Note: the PDK is modified. The flow below ran on ASAP7 with modified .lib files, in which the cells' delays, pin capacitances and power were randomly rescaled. The results are therefore not those of the original ASAP7. The other PDK files (.lef, .gds, wire RC) are unchanged.

## src/rtl/mdio_user_slave.sv

```systemverilog
// mdio_user_slave: Clause 22 MDIO management slave serving a small 16-bit register file, oversampled on clk
module mdio_user_slave #(
  parameter logic [4:0]  PHY_ADDR = 5'h01,
  parameter int          NUM_REGS = 4,
  parameter logic [15:0] ID_VALUE = 16'h1234
) (
  input  logic                     clk,
  input  logic                     rst_n,
  input  logic                     mdc,
  input  logic                     mdio_i,
  output logic                     mdio_o,
  output logic                     mdio_oe,
  output logic [16*NUM_REGS-1:0]   regs_flat,
  output logic                     reg_wr_pulse,
  output logic [4:0]               reg_wr_addr,
  output logic [15:0]              reg_wr_data
);
  typedef enum logic [3:0] {IDLE, START, OP, PHYAD, REGAD, TA, DATA_WR, DATA_RD, SKIP} state_t;
  state_t state_q, state_d;
  logic [1:0] mdc_sync_q, mdio_sync_q;
  logic mdc_prev_q;
  logic [5:0] pre_q, pre_d;
  logic [4:0] cnt_q, cnt_d, phy_q, phy_d, ra_q, ra_d, wa_q, wa_d, ra_nx;
  logic rd_q, rd_d, o_q, o_d, oe_q, oe_d, pulse_q, pulse_d;
  logic [15:0] sh_q, sh_d, wd_q, wd_d, rd_data, wr_val;
  logic [NUM_REGS-1:0][15:0] regs_q, regs_d;
  logic rise, fall, bit_in;
  assign rise = mdc_sync_q[1] & ~mdc_prev_q;
  assign fall = ~mdc_sync_q[1] & mdc_prev_q;
  assign bit_in = mdio_sync_q[1];
  assign ra_nx = {ra_q[3:0], bit_in};
  assign wr_val = {sh_q[14:0], bit_in};
  assign mdio_o = o_q;
  assign mdio_oe = oe_q;
  assign reg_wr_pulse = pulse_q;
  assign reg_wr_addr = wa_q;
  assign reg_wr_data = wd_q;
  assign regs_flat = regs_q;
  always_comb begin
    rd_data = 16'h0000;
    for (int i = 0; i < NUM_REGS; i++)
      if (ra_nx == 5'(i)) rd_data = regs_q[i];
  end
  always_comb begin
    state_d = state_q;
    pre_d   = 6'd0;
    cnt_d   = cnt_q;
    rd_d    = rd_q;
    phy_d   = phy_q;
    ra_d    = ra_q;
    sh_d    = sh_q;
    o_d     = o_q;
    oe_d    = oe_q;
    pulse_d = 1'b0;
    wa_d    = wa_q;
    wd_d    = wd_q;
    regs_d  = regs_q;
    regs_d[0] = ID_VALUE;
    case (state_q)
      IDLE: begin
        pre_d = pre_q;
        if (rise) begin
          pre_d   = bit_in ? ((pre_q == 6'd63) ? pre_q : pre_q + 6'd1) : 6'd0;
          state_d = (!bit_in && pre_q >= 6'd32) ? START : IDLE;
        end
      end
      START: if (rise) begin
        state_d = bit_in ? OP : IDLE;
        cnt_d   = 5'd0;
      end
      OP: if (rise) begin
        cnt_d = (cnt_q == 5'd0) ? 5'd1 : 5'd0;
        if (cnt_q == 5'd0) rd_d = bit_in;
        else state_d = (rd_q != bit_in) ? PHYAD : IDLE;
      end
      PHYAD: if (rise) begin
        phy_d   = {phy_q[3:0], bit_in};
        cnt_d   = (cnt_q == 5'd4) ? 5'd0 : cnt_q + 5'd1;
        state_d = (cnt_q == 5'd4) ? REGAD : PHYAD;
      end
      REGAD: if (rise) begin
        ra_d  = ra_nx;
        cnt_d = (cnt_q == 5'd4) ? 5'd0 : cnt_q + 5'd1;
        if (cnt_q == 5'd4) begin
          state_d = (phy_q != PHY_ADDR) ? SKIP : TA;
          sh_d    = rd_data;
        end
      end
      TA: if (rd_q ? fall : rise) begin
        cnt_d = (cnt_q == 5'd1) ? 5'd0 : cnt_q + 5'd1;
        if (cnt_q == 5'd1) begin
          state_d = rd_q ? DATA_RD : DATA_WR;
          oe_d    = rd_q;
          o_d     = ~rd_q;
        end
      end
      DATA_WR: if (rise) begin
        sh_d  = wr_val;
        cnt_d = (cnt_q == 5'd15) ? 5'd0 : cnt_q + 5'd1;
        if (cnt_q == 5'd15) begin
          state_d = IDLE;
          for (int i = 1; i < NUM_REGS; i++)
            if (ra_q == 5'(i)) begin
              regs_d[i] = wr_val;
              pulse_d   = 1'b1;
              wa_d      = ra_q;
              wd_d      = wr_val;
            end
        end
      end
      DATA_RD: if (fall) begin
        if (cnt_q == 5'd16) begin
          oe_d    = 1'b0;
          o_d     = 1'b1;
          state_d = IDLE;
          cnt_d   = 5'd0;
        end else begin
          o_d   = sh_q[15];
          sh_d  = {sh_q[14:0], 1'b0};
          cnt_d = cnt_q + 5'd1;
        end
      end
      SKIP: if (rise) begin
        cnt_d   = (cnt_q == 5'd17) ? 5'd0 : cnt_q + 5'd1;
        state_d = (cnt_q == 5'd17) ? IDLE : SKIP;
      end
      default: state_d = IDLE;
    endcase
  end
  always_ff @(posedge clk) begin
    if (!rst_n) begin
      mdc_sync_q  <= 2'b00;
      mdio_sync_q <= 2'b11;
      mdc_prev_q  <= 1'b0;
      state_q     <= IDLE;
      pre_q       <= 6'd0;
      cnt_q       <= 5'd0;
      rd_q        <= 1'b0;
      phy_q       <= 5'd0;
      ra_q        <= 5'd0;
      sh_q        <= 16'h0000;
      o_q         <= 1'b1;
      oe_q        <= 1'b0;
      pulse_q     <= 1'b0;
      wa_q        <= 5'd0;
      wd_q        <= 16'h0000;
      regs_q      <= '0;
      regs_q[0]   <= ID_VALUE;
    end else begin
      mdc_sync_q  <= {mdc_sync_q[0], mdc};
      mdio_sync_q <= {mdio_sync_q[0], mdio_i};
      mdc_prev_q  <= mdc_sync_q[1];
      state_q     <= state_d;
      pre_q       <= pre_d;
      cnt_q       <= cnt_d;
      rd_q        <= rd_d;
      phy_q       <= phy_d;
      ra_q        <= ra_d;
      sh_q        <= sh_d;
      o_q         <= o_d;
      oe_q        <= oe_d;
      pulse_q     <= pulse_d;
      wa_q        <= wa_d;
      wd_q        <= wd_d;
      regs_q      <= regs_d;
    end
  end
endmodule

```

## config.mk

```make
export PLATFORM = asap7
export DESIGN_NAME = mdio_user_slave
export DESIGN_NICKNAME = d
export VERILOG_FILES = /design/src/rtl/mdio_user_slave.sv
export SDC_FILE = /design/constraint.sdc
export NUM_CORES = 1
export LEC_CHECK = 0
export BUFFER_PORTS_ARGS = -buffer_cell BUFx4_ASAP7_75t_R
export CAP_MARGIN = 10
export CORE_AREA = 1 1 13.3 13.5
export CORNER = TC
export CTS_BUF_LIST = BUFx8_ASAP7_75t_R
export DETAILED_ROUTE_END_ITERATION = 10
export DIE_AREA = 0 0 14.3 14.5
export PLACE_DENSITY = 0.85
export SETUP_SLACK_MARGIN = 50.0
export SLEW_MARGIN = 40
export SYNTH_ARGS = -nofsm -noshare
export SYNTH_HDL_FRONTEND = slang
export SYNTH_SLANG_ARGS = --single-unit
export TC_NLDM_LIB_FILES = /design/modified/asap7sc7p5t_AO_RVT_TT_nldm_211120.lib /design/modified/asap7sc7p5t_INVBUF_RVT_TT_nldm_220122.lib /design/modified/asap7sc7p5t_OA_RVT_TT_nldm_211120.lib /design/modified/asap7sc7p5t_SIMPLE_RVT_TT_nldm_211120.lib /design/modified/asap7sc7p5t_SEQ_RVT_TT_nldm_220123.lib
export TNS_END_PERCENT = 100
```

## constraint.sdc

```tcl
# times in ps, capacitances in fF
create_clock -name clk -period 570 [get_ports clk]
set_clock_uncertainty 20 [all_clocks]
set_input_delay 142.5 -clock clk [delete_from_list [all_inputs] [get_ports clk]]
set_output_delay 142.5 -clock clk [all_outputs]
set_load 10 [all_outputs]
```

## asap7_excerpts/config.mk

```make
# Excerpt of asap7/config.mk
# A value set with ?= is a default, which the design's own settings replace.
export DONT_USE_CELLS          = *x1p*_ASAP7* *xp*_ASAP7*
export DONT_USE_CELLS          += SDF* ICG*
export PLACE_DENSITY ?= 0.60
export MIN_ROUTING_LAYER       ?= M2
export MIN_CLK_ROUTING_LAYER   ?= M4
export MAX_ROUTING_LAYER       ?= M7
```

## asap7_excerpts/tech.lef

```lef
# Excerpt of asap7/lef/asap7_tech_1x_201209.lef
LAYER M2
  TYPE ROUTING ;
  DIRECTION HORIZONTAL ;
  WIDTH 0.018 ;
  PITCH 0.045 0.036 ;
END M2
LAYER M3
  TYPE ROUTING ;
  DIRECTION VERTICAL ;
  PITCH 0.036 ;
  WIDTH 0.018 ;
END M3
LAYER M4
  TYPE ROUTING ;
  DIRECTION HORIZONTAL ;
  PITCH 0.048 ;
  WIDTH 0.024 ;
END M4
LAYER M5
  TYPE ROUTING ;
  DIRECTION VERTICAL ;
  PITCH 0.048 ;
  WIDTH 0.024 ;
END M5
LAYER M6
  TYPE ROUTING ;
  DIRECTION HORIZONTAL ;
  PITCH 0.064 ;
  WIDTH 0.032 ;
END M6
LAYER M7
  TYPE ROUTING ;
  DIRECTION VERTICAL ;
  PITCH 0.064 ;
  WIDTH 0.032 ;
  TYPE ROUTING ;
  DIRECTION VERTICAL ;
END M7
# Excerpt of asap7/lef/asap7sc7p5t_28_R_1x_220121a.lef
SITE asap7sc7p5t
  CLASS CORE ;
  SIZE 0.054 BY 0.270 ;
END asap7sc7p5t
```

## asap7_excerpts/setRC.tcl

```tcl
# Excerpt of asap7/setRC.tcl
# Resistance in kohm and capacitance in fF, per um of wire. Final timing uses extracted values instead.
set_layer_rc -layer M2 -resistance 4.62311E-02 -capacitance 1.84542E-01
set_layer_rc -layer M3 -resistance 3.63251E-02 -capacitance 1.53955E-01
set_layer_rc -layer M4 -resistance 2.03083E-02 -capacitance 1.89434E-01
set_layer_rc -layer M5 -resistance 1.93005E-02 -capacitance 1.71593E-01
set_layer_rc -layer M6 -resistance 1.18619E-02 -capacitance 1.76146E-01
set_layer_rc -layer M7 -resistance 1.25311E-02 -capacitance 1.47030E-01
set_wire_rc -signal -resistance 3.23151E-02 -capacitance 1.73323E-01
set_wire_rc -clock -resistance 5.13971E-02 -capacitance 1.44549E-01
```

## asap7_excerpts/modified/cells.lib

```liberty
/* modified .lib: these are not the original PDK's values */
/* Excerpt of the modified library that the flow read. It holds, for a selection of cell families,
   the type with the most total area after synthesis. It also covers part of the worst setup path
   after layout. Delay tables are given for some arcs of that path, cut to the rows and columns near
   its slews and loads. The other tables are samples, cut to their first index points. All files
   have the units and conditions of the first. Other cells, attributes and tables are omitted. */
/* /design/modified/asap7sc7p5t_AO_RVT_TT_nldm_211120.lib (modified) */
library (asap7sc7p5t_AO_RVT_TT_nldm_211120) {
  delay_model : table_lookup;
  capacitive_load_unit (1,ff);
  leakage_power_unit : "1pW";
  time_unit : "1ps";
  voltage_unit : "1V";
  nom_voltage : 0.7;
  lu_table_template (delay_template_7x7_x1) {
    variable_1 : input_net_transition;
    variable_2 : total_output_net_capacitance;
  }
  cell (AO21x1_ASAP7_75t_R) {
    area : 0.08748;
    pin (Y) {
      direction : output;
      function : "(A1 * A2) + (B)";
      timing () {
        related_pin : "A1";
        timing_sense : positive_unate;
        timing_type : combinational;
        cell_fall (delay_template_7x7_x1) {
          index_1 ("20, 40, 80, 160");
          index_2 ("0.72, 1.44");
          values ( \
            "27.1143, 30.4775", \
            "33.2108, 36.6885", \
            "41.5422, 45.1672", \
            "53.2254, 57.0837" \
          );
        }
      }
    }
    pin (A1) {
      direction : input;
      capacitance : 0.67835;
    }
    pin (A2) {
      direction : input;
      capacitance : 0.695424;
    }
    pin (B) {
      direction : input;
      capacitance : 0.696299;
    }
  }
  cell (AOI21x1_ASAP7_75t_R) {
    area : 0.11664;
    leakage_power () {
      value : 112.994;
    }
    pin (Y) {
      direction : output;
      function : "(!A1 * !B) + (!A2 * !B)";
    }
    pin (A1) {
      direction : input;
      capacitance : 1.35727;
    }
    pin (A2) {
      direction : input;
      capacitance : 1.17521;
    }
    pin (B) {
      direction : input;
      capacitance : 1.38393;
    }
  }
}
/* /design/modified/asap7sc7p5t_INVBUF_RVT_TT_nldm_220122.lib (modified) */
library (asap7sc7p5t_INVBUF_RVT_TT_nldm_211120) {
  lu_table_template (delay_template_7x7_x1) {
    variable_1 : input_net_transition;
    variable_2 : total_output_net_capacitance;
  }
  cell (BUFx2_ASAP7_75t_R) {
    area : 0.0729;
    leakage_power () {
      value : 107.777;
    }
    pin (Y) {
      direction : output;
      function : "A";
      timing () {
        related_pin : "A";
        timing_sense : positive_unate;
        timing_type : combinational;
        cell_rise (delay_template_7x7_x1) {
          index_1 ("5, 10");
          index_2 ("1.44, 2.88");
          values ( \
            "18.5102, 22.1343", \
            "20.4533, 24.0012" \
          );
        }
      }
    }
    pin (A) {
      direction : input;
      capacitance : 0.443452;
    }
  }
  cell (INVx1_ASAP7_75t_R) {
    area : 0.04374;
    leakage_power () {
      value : 24.0446;
    }
    pin (Y) {
      direction : output;
      function : "!A";
      timing () {
        related_pin : "A";
        timing_sense : negative_unate;
        timing_type : combinational;
        cell_rise (delay_template_7x7_x1) {
          index_1 ("20, 40, 80");
          index_2 ("2.88, 5.76");
          values ( \
            "16.5084, 25.3169", \
            "22.0242, 31.1703", \
            "30.2177, 42.3693" \
          );
        }
      }
    }
    pin (A) {
      direction : input;
      capacitance : 0.508341;
    }
  }
}
/* /design/modified/asap7sc7p5t_OA_RVT_TT_nldm_211120.lib (modified) */
library (asap7sc7p5t_OA_RVT_TT_nldm_211120) {
  lu_table_template (delay_template_7x7_x1) {
    variable_1 : input_net_transition;
    variable_2 : total_output_net_capacitance;
  }
  power_lut_template (power_template_7x7_x1) {
    variable_1 : input_transition_time;
    variable_2 : total_output_net_capacitance;
  }
  cell (OA211x2_ASAP7_75t_R) {
    area : 0.11664;
    leakage_power () {
      value : 80.8075;
    }
    pin (Y) {
      direction : output;
      function : "(A1 * B * C) + (A2 * B * C)";
      internal_power () {
        related_pin : "C";
        when : "(!A1 * A2 * B)";
        rise_power (power_template_7x7_x1) {
          index_1 ("5, 10, 20");
          index_2 ("1.44, 2.88");
          values ( \
            "0.253607, 0.261937", \
            "0.250951, 0.259469", \
            "0.249059, 0.256923" \
          );
        }
      }
    }
    pin (A1) {
      direction : input;
      capacitance : 0.512497;
    }
    pin (A2) {
      direction : input;
      capacitance : 0.542753;
    }
    pin (B) {
      direction : input;
      capacitance : 0.413503;
    }
    pin (C) {
      direction : input;
      capacitance : 0.424677;
    }
  }
  cell (OAI21x1_ASAP7_75t_R) {
    area : 0.11664;
    pin (Y) {
      direction : output;
      function : "(!A1 * !A2) + (!B)";
      timing () {
        related_pin : "A1";
        timing_sense : negative_unate;
        timing_type : combinational;
        cell_rise (delay_template_7x7_x1) {
          index_1 ("40, 80");
          index_2 ("5.76, 11.52, 23.04");
          values ( \
            "36.6982, 56.095, 95.1579", \
            "47.9054, 68.1427, 107.326" \
          );
        }
      }
    }
    pin (A1) {
      direction : input;
      capacitance : 1.16802;
    }
    pin (A2) {
      direction : input;
      capacitance : 1.00012;
    }
    pin (B) {
      direction : input;
      capacitance : 1.31322;
    }
  }
}
/* /design/modified/asap7sc7p5t_SIMPLE_RVT_TT_nldm_211120.lib (modified) */
library (asap7sc7p5t_SIMPLE_RVT_TT_nldm_211120) {
  lu_table_template (delay_template_7x7_x1) {
    variable_1 : input_net_transition;
    variable_2 : total_output_net_capacitance;
  }
  power_lut_template (power_template_7x7_x1) {
    variable_1 : input_transition_time;
    variable_2 : total_output_net_capacitance;
  }
  cell (AND3x1_ASAP7_75t_R) {
    area : 0.08748;
    leakage_power () {
      value : 77.5852;
    }
    pin (Y) {
      direction : output;
      function : "(A * B * C)";
      timing () {
        related_pin : "A";
        timing_sense : positive_unate;
        timing_type : combinational;
        cell_rise (delay_template_7x7_x1) {
          index_1 ("5, 10");
          index_2 ("0.72, 1.44");
          values ( \
            "18.6177, 21.8328", \
            "19.7192, 22.9744" \
          );
        }
      }
    }
    pin (A) {
      direction : input;
      capacitance : 0.690013;
    }
    pin (B) {
      direction : input;
      capacitance : 0.647028;
    }
    pin (C) {
      direction : input;
      capacitance : 0.646179;
    }
  }
  cell (NAND2x1_ASAP7_75t_R) {
    area : 0.08748;
    leakage_power () {
      value : 40.1436;
    }
    pin (Y) {
      direction : output;
      function : "(!A) + (!B)";
      timing () {
        related_pin : "A";
        timing_sense : negative_unate;
        timing_type : combinational;
        cell_rise (delay_template_7x7_x1) {
          index_1 ("5, 10, 20");
          index_2 ("0.72, 1.44, 2.88");
          values ( \
            "7.26397, 9.33891, 13.386", \
            "8.46475, 10.6078, 14.6413", \
            "11.0255, 13.1281, 17.2117" \
          );
        }
      }
      internal_power () {
        related_pin : "B";
        rise_power (power_template_7x7_x1) {
          index_1 ("5, 10, 20");
          index_2 ("0.72, 1.44, 2.88");
          values ( \
            "0.317988, 0.330637, 0.340882", \
            "0.305478, 0.315388, 0.326852", \
            "0.293102, 0.300643, 0.312066" \
          );
        }
      }
    }
    pin (A) {
      direction : input;
      capacitance : 0.861459;
    }
    pin (B) {
      direction : input;
      capacitance : 0.861588;
    }
  }
  cell (NOR2x1_ASAP7_75t_R) {
    area : 0.08748;
    leakage_power () {
      value : 42.6727;
    }
    pin (Y) {
      direction : output;
      function : "(!A * !B)";
      timing () {
        related_pin : "B";
        timing_sense : negative_unate;
        timing_type : combinational;
        cell_fall (delay_template_7x7_x1) {
          index_1 ("160, 320");
          index_2 ("2.88, 5.76, 11.52");
          values ( \
            "36.4146, 50.8897, 72.4558", \
            "49.0377, 68.8867, 97.8732" \
          );
        }
      }
    }
    pin (A) {
      direction : input;
      capacitance : 1.11151;
    }
    pin (B) {
      direction : input;
      capacitance : 1.12907;
    }
  }
  cell (OR3x1_ASAP7_75t_R) {
    area : 0.08748;
    leakage_power () {
      value : 47.4175;
    }
    pin (Y) {
      direction : output;
      function : "(A) + (B) + (C)";
      timing () {
        related_pin : "C";
        timing_sense : positive_unate;
        timing_type : combinational;
        cell_rise (delay_template_7x7_x1) {
          index_1 ("40, 80");
          index_2 ("5.76, 11.52");
          values ( \
            "40.6864, 61.662", \
            "46.3488, 67.3054" \
          );
        }
      }
    }
    pin (A) {
      direction : input;
      capacitance : 0.479122;
    }
    pin (B) {
      direction : input;
      capacitance : 0.44798;
    }
    pin (C) {
      direction : input;
      capacitance : 0.448212;
    }
  }
  cell (TIEHIx1_ASAP7_75t_R) {
    area : 0.04374;
    leakage_power () {
      value : 0.543636;
    }
    pin (H) {
      direction : output;
      function : "1";
    }
  }
  cell (XOR2x2_ASAP7_75t_R) {
    area : 0.16038;
    leakage_power () {
      value : 210.58;
    }
    pin (Y) {
      direction : output;
      function : "(A * !B) + (!A * B)";
      timing () {
        related_pin : "A";
        timing_sense : positive_unate;
        timing_type : combinational;
        when : "!B";
        cell_rise (delay_template_7x7_x1) {
          index_1 ("5, 10");
          index_2 ("1.44, 2.88");
          values ( \
            "16.798, 19.6469", \
            "17.6777, 20.5247" \
          );
        }
      }
    }
    pin (A) {
      direction : input;
      capacitance : 0.95767;
    }
    pin (B) {
      direction : input;
      capacitance : 1.01091;
    }
  }
}
/* /design/modified/asap7sc7p5t_SEQ_RVT_TT_nldm_220123.lib (modified) */
library (asap7sc7p5t_SEQ_RVT_TT_nldm_220123) {
  lu_table_template (delay_template_7x7) {
    variable_1 : input_net_transition;
    variable_2 : total_output_net_capacitance;
  }
  power_lut_template (passive_power_template_7x1) {
    variable_1 : input_transition_time;
  }
  cell (DFFHQNx1_ASAP7_75t_R) {
    area : 0.2916;
    leakage_power () {
      value : 197.574;
    }
    pin (QN) {
      direction : output;
      function : "IQN";
      timing () {
        related_pin : "CLK";
        timing_sense : non_unate;
        timing_type : rising_edge;
        cell_fall (delay_template_7x7) {
          index_1 ("5, 10, 20");
          index_2 ("11.52, 23.04, 46.08");
          values ( \
            "63.4819, 89.807, 141.474", \
            "64.678, 91.0151, 142.678", \
            "66.9423, 93.2749, 144.934" \
          );
        }
      }
    }
    pin (CLK) {
      direction : input;
      capacitance : 0.531704;
      internal_power () {
        when : "(!D * !QN)";
        fall_power (passive_power_template_7x1) {
          index_1 ("5, 10, 20");
          values ( \
            "0.883709, 0.878424, 0.869339" \
          );
        }
      }
    }
    pin (D) {
      direction : input;
      capacitance : 0.625881;
    }
    ff (IQN,IQNN) {
      clocked_on : "CLK";
      next_state : "!D";
    }
  }
}
```

# results with the modified .lib
After elaboration in Yosys (flattened, before gate mapping):

Cells that the tools add are included.

* reduce and logical (&&, ||, !) cells: 25
* muxes and demuxes: 68
* bitwise logic cells: 5
* eq/ne operators: 39
* order comparisons: 1
* $add $sub $neg: 2

Operators with widths (number)
* 2-to-1 mux 16 bit: 12
* 2-to-1 mux 5 bit: 15
* 2-to-1 mux 4 bit: 16
* case mux 16 bit (3 select lines): 1
* case mux 4 bit (9 select lines): 1
* case mux 5 bit (7 select lines): 1
* inequality test 2 bit (second input constant): 16
* AND reduction 4 bit: 6
* equality test 5 x 2 -> 1 bit (second input constant): 4
* equality test 4 x 3 -> 1 bit (second input constant): 4
* equality test 5 x 1 -> 1 bit (second input constant): 3
* 2-to-1 mux 1 bit: 15
* AND reduction 14 bit: 1
* 2-to-1 mux 6 bit: 2
* equality test 5 bit (second input constant): 2
* zero test 5 bit: 2
* equality test 4 x 2 -> 1 bit (second input constant): 2
* AND reduction 2 bit: 4
* AND reduction 8 bit: 1
* nonzero test 7 bit: 1
* adder 6 x 1 -> 6 bit (second input constant): 1
* equality test 6 bit (second input constant): 1
* greater-or-equal comparator 6 bit (second input constant): 1
* AND reduction 6 bit: 1
* 21 further kinds: 27

* word-level logic and storage cells: 159
* output and inout bits: 88
* input bits: 4
* flip-flop bits (word level): 135

Logic depth before layout (Yosys ltp):

* depth in word-level cells: 8
* gate-level depth with buffers: 10
* depth with buffers taken out: 6

Worst setup path before layout:

OpenSTA, ideal clock, no wires.

* path kind: reg2reg
* start: register cnt_q[1]
* end: register wd_q[15] (netlist: reg_wr_data[15])
* clock period less this slack: 322.2 ps
* buffers on the path: 4
* data arrival time: 288.8 ps
* stages on the path, launching flop included: 11
* setup slack: 247.8 ps
* library setup time: 13.3 ps
* data required time: 536.7 ps
* cells stage by stage: DFFHQNx1 BUFx6f OR2x2 OR4x1 OR5x1 BUFx6f AO21x1 BUFx6f BUFx12f NAND2x1 OA211x2

* longest elaborated chain between the ends: 2

Ends and longest elaborated chain
* start: declaration: RTL line 23 `logic [4:0] cnt_q, cnt_d, phy_q, phy_d, ra_q, ra_d, wa_q, wa_d, ra_nx;`
* start signal: assignment: RTL line 155 `cnt_q <= cnt_d;`
* equality test 5 x 4 -> 1 bit: RTL line 100 `if (cnt_q == 5'd15) begin`
* AND reduction 4 bit (no source line)
* end signal: assignment: RTL line 164 `wd_q <= wd_d;`
* end: declaration: RTL line 25 `logic [15:0] sh_q, sh_d, wd_q, wd_d, rd_data, wr_val;`

Every way passes these cells.
A chain may end at the register's enable or synchronous reset.

Final worst setup path:

* start: register state_q[3]
* end: register sh_q[13]

* longest elaborated chain between the ends: 3

Ends and longest elaborated chain
* start: declaration: RTL line 19 `state_t state_q, state_d;`
* start signal: assignment: RTL line 153 `state_q <= state_d;`
* equality test 4 x 3 -> 1 bit: RTL line 59 `case (state_q)`
* inequality test 2 bit (no source line) or nonzero test 3 bit (tied branches)
* AND reduction 6 bit (no source line)
* end signal: assignment: RTL line 141 `sh_q <= 16'h0000;`
* end signal: assignment: RTL line 159 `sh_q <= sh_d;`
* end: declaration: RTL line 25

Several ways; a longest one is shown, not always the timed one.

Use of the excerpt's cells after synthesis:

Instances and area
* DFFHQNx1: number 119, area 34.700 µm²
* OA211x2: number 105, area 12.247 µm²
* NAND2x1: number 95, area 8.311 µm²
* INVx1: number 114, area 4.986 µm²
* BUFx2: number 51, area 3.718 µm²
* AND3x1: number 27, area 2.362 µm²
* AOI21x1: number 20, area 2.333 µm²
* AO21x1: number 21, area 1.837 µm²
* OR3x1: number 19, area 1.662 µm²
* NOR2x1: number 15, area 1.312 µm²
* OAI21x1: number 8, area 0.933 µm²
* XOR2x2: number 2, area 0.321 µm²
* TIEHIx1: number 1, area 0.044 µm²
* other types (21): number 113, area 14.113 µm²
* all cells: number 710, area 88.880 µm²

Slew, load and delay along the final worst setup path:

Extracted parasitics: loads include the wires, and delays are computed at the effective capacitance, not at the whole load.

* path kind: reg2reg
* launch clock arrival: 64.5 ps

Arc by arc
* DFFHQNx1: timing arc CLK -> QN, edge in and out rise -> fall, wire delay to the input 0.0 ps, input slew 15.7 ps, fanout 18, output load 13.90 fF, arc delay 70.6 ps, arrival at the output 135.1 ps
* INVx1: timing arc A -> Y, edge in and out fall -> rise, wire delay to the input 1.5 ps, input slew 76.7 ps, fanout 7, output load 4.93 fF, arc delay 37.9 ps, arrival at the output 174.5 ps
* OR3x1: timing arc C -> Y, edge in and out rise -> rise, wire delay to the input 0.2 ps, input slew 48.2 ps, fanout 13, output load 9.19 fF, arc delay 53.3 ps, arrival at the output 228.0 ps
* NOR3x1: timing arc C -> Y, edge in and out rise -> fall, wire delay to the input 0.6 ps, input slew 81.5 ps, fanout 5, output load 4.09 fF, arc delay 36.9 ps, arrival at the output 265.5 ps
* OAI21x1: timing arc A1 -> Y, edge in and out fall -> rise, wire delay to the input 0.5 ps, input slew 40.2 ps, fanout 23, output load 19.41 fF, arc delay 79.4 ps, arrival at the output 345.4 ps
* NOR2x1: timing arc B -> Y, edge in and out rise -> fall, wire delay to the input 2.1 ps, input slew 162.5 ps, fanout 10, output load 8.79 fF, arc delay 61.5 ps, arrival at the output 409.1 ps
* AO21x1: timing arc A1 -> Y, edge in and out fall -> fall, wire delay to the input 2.3 ps, input slew 78.3 ps, fanout 1, output load 0.97 fF, arc delay 42.4 ps, arrival at the output 453.8 ps

* data arrival time: 453.9 ps
* data required time: 608.8 ps
* setup slack: 154.9 ps

# results with the modified .lib
==> flow_metrics.env <==
export IMPL_wire_per_inst_um=2.05
export IMPL_drt_pass1_iter_count=4
export IMPL_htree_levels=4
export IMPL_cts_resized_gates=0
export IMPL_netlist_top_cells_count="119 x DFFHQNx1, 114 x INVx1, 105 x OA211x2"
export IMPL_core_um2=152
export IMPL_drc=0
export IMPL_critPathKind="flip-flop to flip-flop"
export IMPL_nFillCells=788
export IMPL_fin_crit_sh_pct=72.8
export IMPL_dr_wl_m4_um=147
export IMPL_rows=46
export IMPL_post_route_min_period_ps=415
export IMPL_nNetsFinal=760
export IMPL_power_frac_seq_pct=52.7
export IMPL_synth_cell_area_um2=88.9
export IMPL_start_util_pct=58.4
export IMPL_cpMaxStageDelayCell="OAI21x1"
export IMPL_seq_area_frac_synth_pct=39.0
export IMPL_yosys_warnings=1
export IMPL_crit_fanout=23
export IMPL_postCtsHoldBufs=0
export IMPL_hold_viol=0
export IMPL_switching_share_pct=22.6
export IMPL_regArea_um2=34.7
export IMPL_grt_pass1_wl_mm=2.81
export IMPL_clkTransAtPathRegs_ps=16
export IMPL_diodes=0
export IMPL_gp_congestion=0.543
export IMPL_start_kind="flip-flop"
export IMPL_synth_seq_cells=119
export IMPL_fmax_mhz=2410
export IMPL_dp_hpwl_mm=1.27
export IMPL_max_cap_violations=0
export IMPL_ant_nets=0
export IMPL_critPathTopFamily="simple AND/OR/NAND/NOR gates"
export IMPL_viasPerCell=7.55
export IMPL_hold_worst_slack_ps=7.81
export IMPL_area_delta_synth_final_pct=10.1
export IMPL_grt_overflow=0
export IMPL_cts_tree="built"
export IMPL_path_buf_inv=1
export IMPL_yosysTopAreaCell="DFFHQNx1"
export IMPL_intPower_w=0.000614
export IMPL_fin_util_pct=64.3
export IMPL_setup_tns_ps=0
export IMPL_synthTopCellsByArea="DFFHQNx1 39%, OA211x2 14%, NAND2x1 9.4%, INVx1 5.6%, BUFx2 4.2%"
export IMPL_worstPathRequired_ps=609
export IMPL_cp_end_kind="flip-flop"
export IMPL_path_cells="INVx1 > OR3x1 > NOR3x1 > OAI21x1 > NOR2x1 > AO21x1"
export IMPL_cts_setup_buffers=0
export IMPL_grt_pass1_vias=6092
export IMPL_clockBufferDepth=2
export IMPL_finalWirelength_mm=1.76
export IMPL_status="finished clean"
export IMPL_yosysMostFrequentCell="DFFHQNx1"
export IMPL_route_vias_total=6485
export IMPL_portBuffers=75
export IMPL_postSynthAreaPerCell_um2=0.125
export IMPL_die_w_um=14.3
export IMPL_setup_viol=0
export IMPL_yosysUniqueCellTypes=34
export IMPL_dieArea_um2=207
export IMPL_pwr_share_clk_pct=30.7
export IMPL_power_density_nw_per_um2=8110
export IMPL_max_slew_margin_pct=47.5
export IMPL_track_usage_pct=10.4
export IMPL_fp_dieH_um=14.5
export IMPL_ir_worst_vdd_mv=2.34
export IMPL_grt_max_degree=66
export IMPL_drv_slew=0
export IMPL_synth_top_area_share_pct=39.0
export IMPL_worst_slew_pin_slew_ps=168
export IMPL_numCtsBuffers=17
export IMPL_cts_sinks=119
export IMPL_cts_root_buf="BUFx8"
export IMPL_insertion_delay_ps=66
export IMPL_p_leak_nw=72.6
export IMPL_worstPathArrival_ps=454
export IMPL_p_total_w=0.000794
export IMPL_drt_iter0_drc=208
export IMPL_cp_slowest_stage_delay_ps=79
export IMPL_synthCells=710
export IMPL_multiInputGateArea_um2=41.9
export IMPL_worstHoldPathType="flip-flop to flip-flop"
export IMPL_rsz0062_at_grt="no"
export IMPL_route_m3_wl_um=947
export IMPL_m2_length_um=603
export IMPL_switchingPower_w=0.000180
export IMPL_drive_gt1_share_pct=34.9
export IMPL_pwr_share_comb_pct=16.6
export IMPL_synth_async_reset_ratio_pct=0
export IMPL_synthFlopType="DFFHQNx1"
export IMPL_boundaryPins=92
[cells in the final DEF (no fill, tap or decap), types with 2 or more instances in the layout]
cell,n
DFFHQNx1,119
NAND3x1,4
OR5x1,3
INVx2,6
OA211x2,105
TIELOx1,11
BUFx6f,10
AND3x1,27
AND5x1,6
INVx1,119
AO221x1,3
BUFx8,17
AND2x2,16
NAND2x1,95
OR2x2,4
AO22x1,2
OR4x1,9
OAI21x1,8
NOR2x1,15
AOI22x1,3
AND4x1,8
TIEHIx1,5
OA21x2,11
XOR2x2,2
BUFx4,75
AO21x1,21
OR3x1,19
OA22x2,16
AOI21x1,20
[final cells by class]
type | count | area share (%)
clock buffer | 17 | 3.04
clock inverter | 13 | 0.775
inverter | 114 | 5.09
multi-input combinational | 402 | 42.8
sequential | 119 | 35.4
tap | 92 | 2.74
tie | 16 | 0.715
timing repair buffer | 86 | 9.40
[worst register-to-register path, delay by kind of cell, from the launching register on]
kind / cells / stage delay, ps
simple gates: 3 / 155
compound gates: 2 / 125
flops: 1 / 71
buf+inv: 1 / 39
[worst paths after layout]
kind                                  start                        end  slack, ps  depth (start not counted)
setup / recovery    state_q[3]$_SDFFE_PN0P_      sh_q[13]$_SDFFE_PN0P_        155                          6
hold / removal    mdio_sync_q[0]$_SDFF_PN1_  mdio_sync_q[1]$_SDFF_PN1_          8                          1
setup reg to reg    state_q[3]$_SDFFE_PN0P_      sh_q[13]$_SDFFE_PN0P_        155                          6
hold reg to reg   mdio_sync_q[0]$_SDFF_PN1_  mdio_sync_q[1]$_SDFF_PN1_          8                          1
[metal layers]
metal  track usage (%)  up-vias  part of all wire [%]
M1                   -     2468                     -
M2                21.0     3479                    34
M3                22.8      463                    54
M4                2.77       75                   8.4
M5                3.41        0                   3.3
M6                   0        0                     0
M7                   0        -                     0
[sequential cells by signal, indices dropped and copies added (netlist names)]
register / flops
state_q: 4
pre_q: 6
mdio_o: 1
mdc_prev_q: 1
mdc_sync_q: 2
reg_wr_data: 16
regs_flat: 48
mdio_oe: 1
phy_q: 5
reg_wr_pulse: 1
rd_q: 1
ra_q: 5
mdio_sync_q: 2
cnt_q: 5
sh_q: 16
reg_wr_addr: 5
[per-stage QoR]
step | std cells | worst slack [ps] | area [um^2]
finish | 859 | 155 | 97.9
detailed placement | 829 | 169 | 94.2
floorplan | 724 | 248 | 89.5
global route | 859 | 142 | 97.9
global placement | 820 | 166 | 92.8
CTS | 859 | 164 | 97.9
[kinds of logic (layout without fill, tap and decap cells)]
family                    Yosys count  after routing  synth area share, %
buffers and inverters             187            230                 13.7
and+or+nand+nor                   207            207                 21.4
DFF                               119            119                 39.0
xor gates and xnor gates            3              3                0.541
AOI/OAI and AO/OA                 192            192                 25.2
other                               2             16               0.0984
[power groups by stage]
stage | sequential, W | clock, W | combinational (W)
3_5_place_dp | 0.000431 | 0 | 0.000130
6_report | 0.000419 | 0.000244 | 0.000132
2_1_floorplan | 0.000415 | 0 | 0.000144
3_3_place_gp | 0.000431 | 0 | 0.000128
5_1_grt | 0.000419 | 0.000252 | 0.000136
4_1_cts | 0.000418 | 0.000244 | 0.000131
Power figures use the tool's default switching activity.
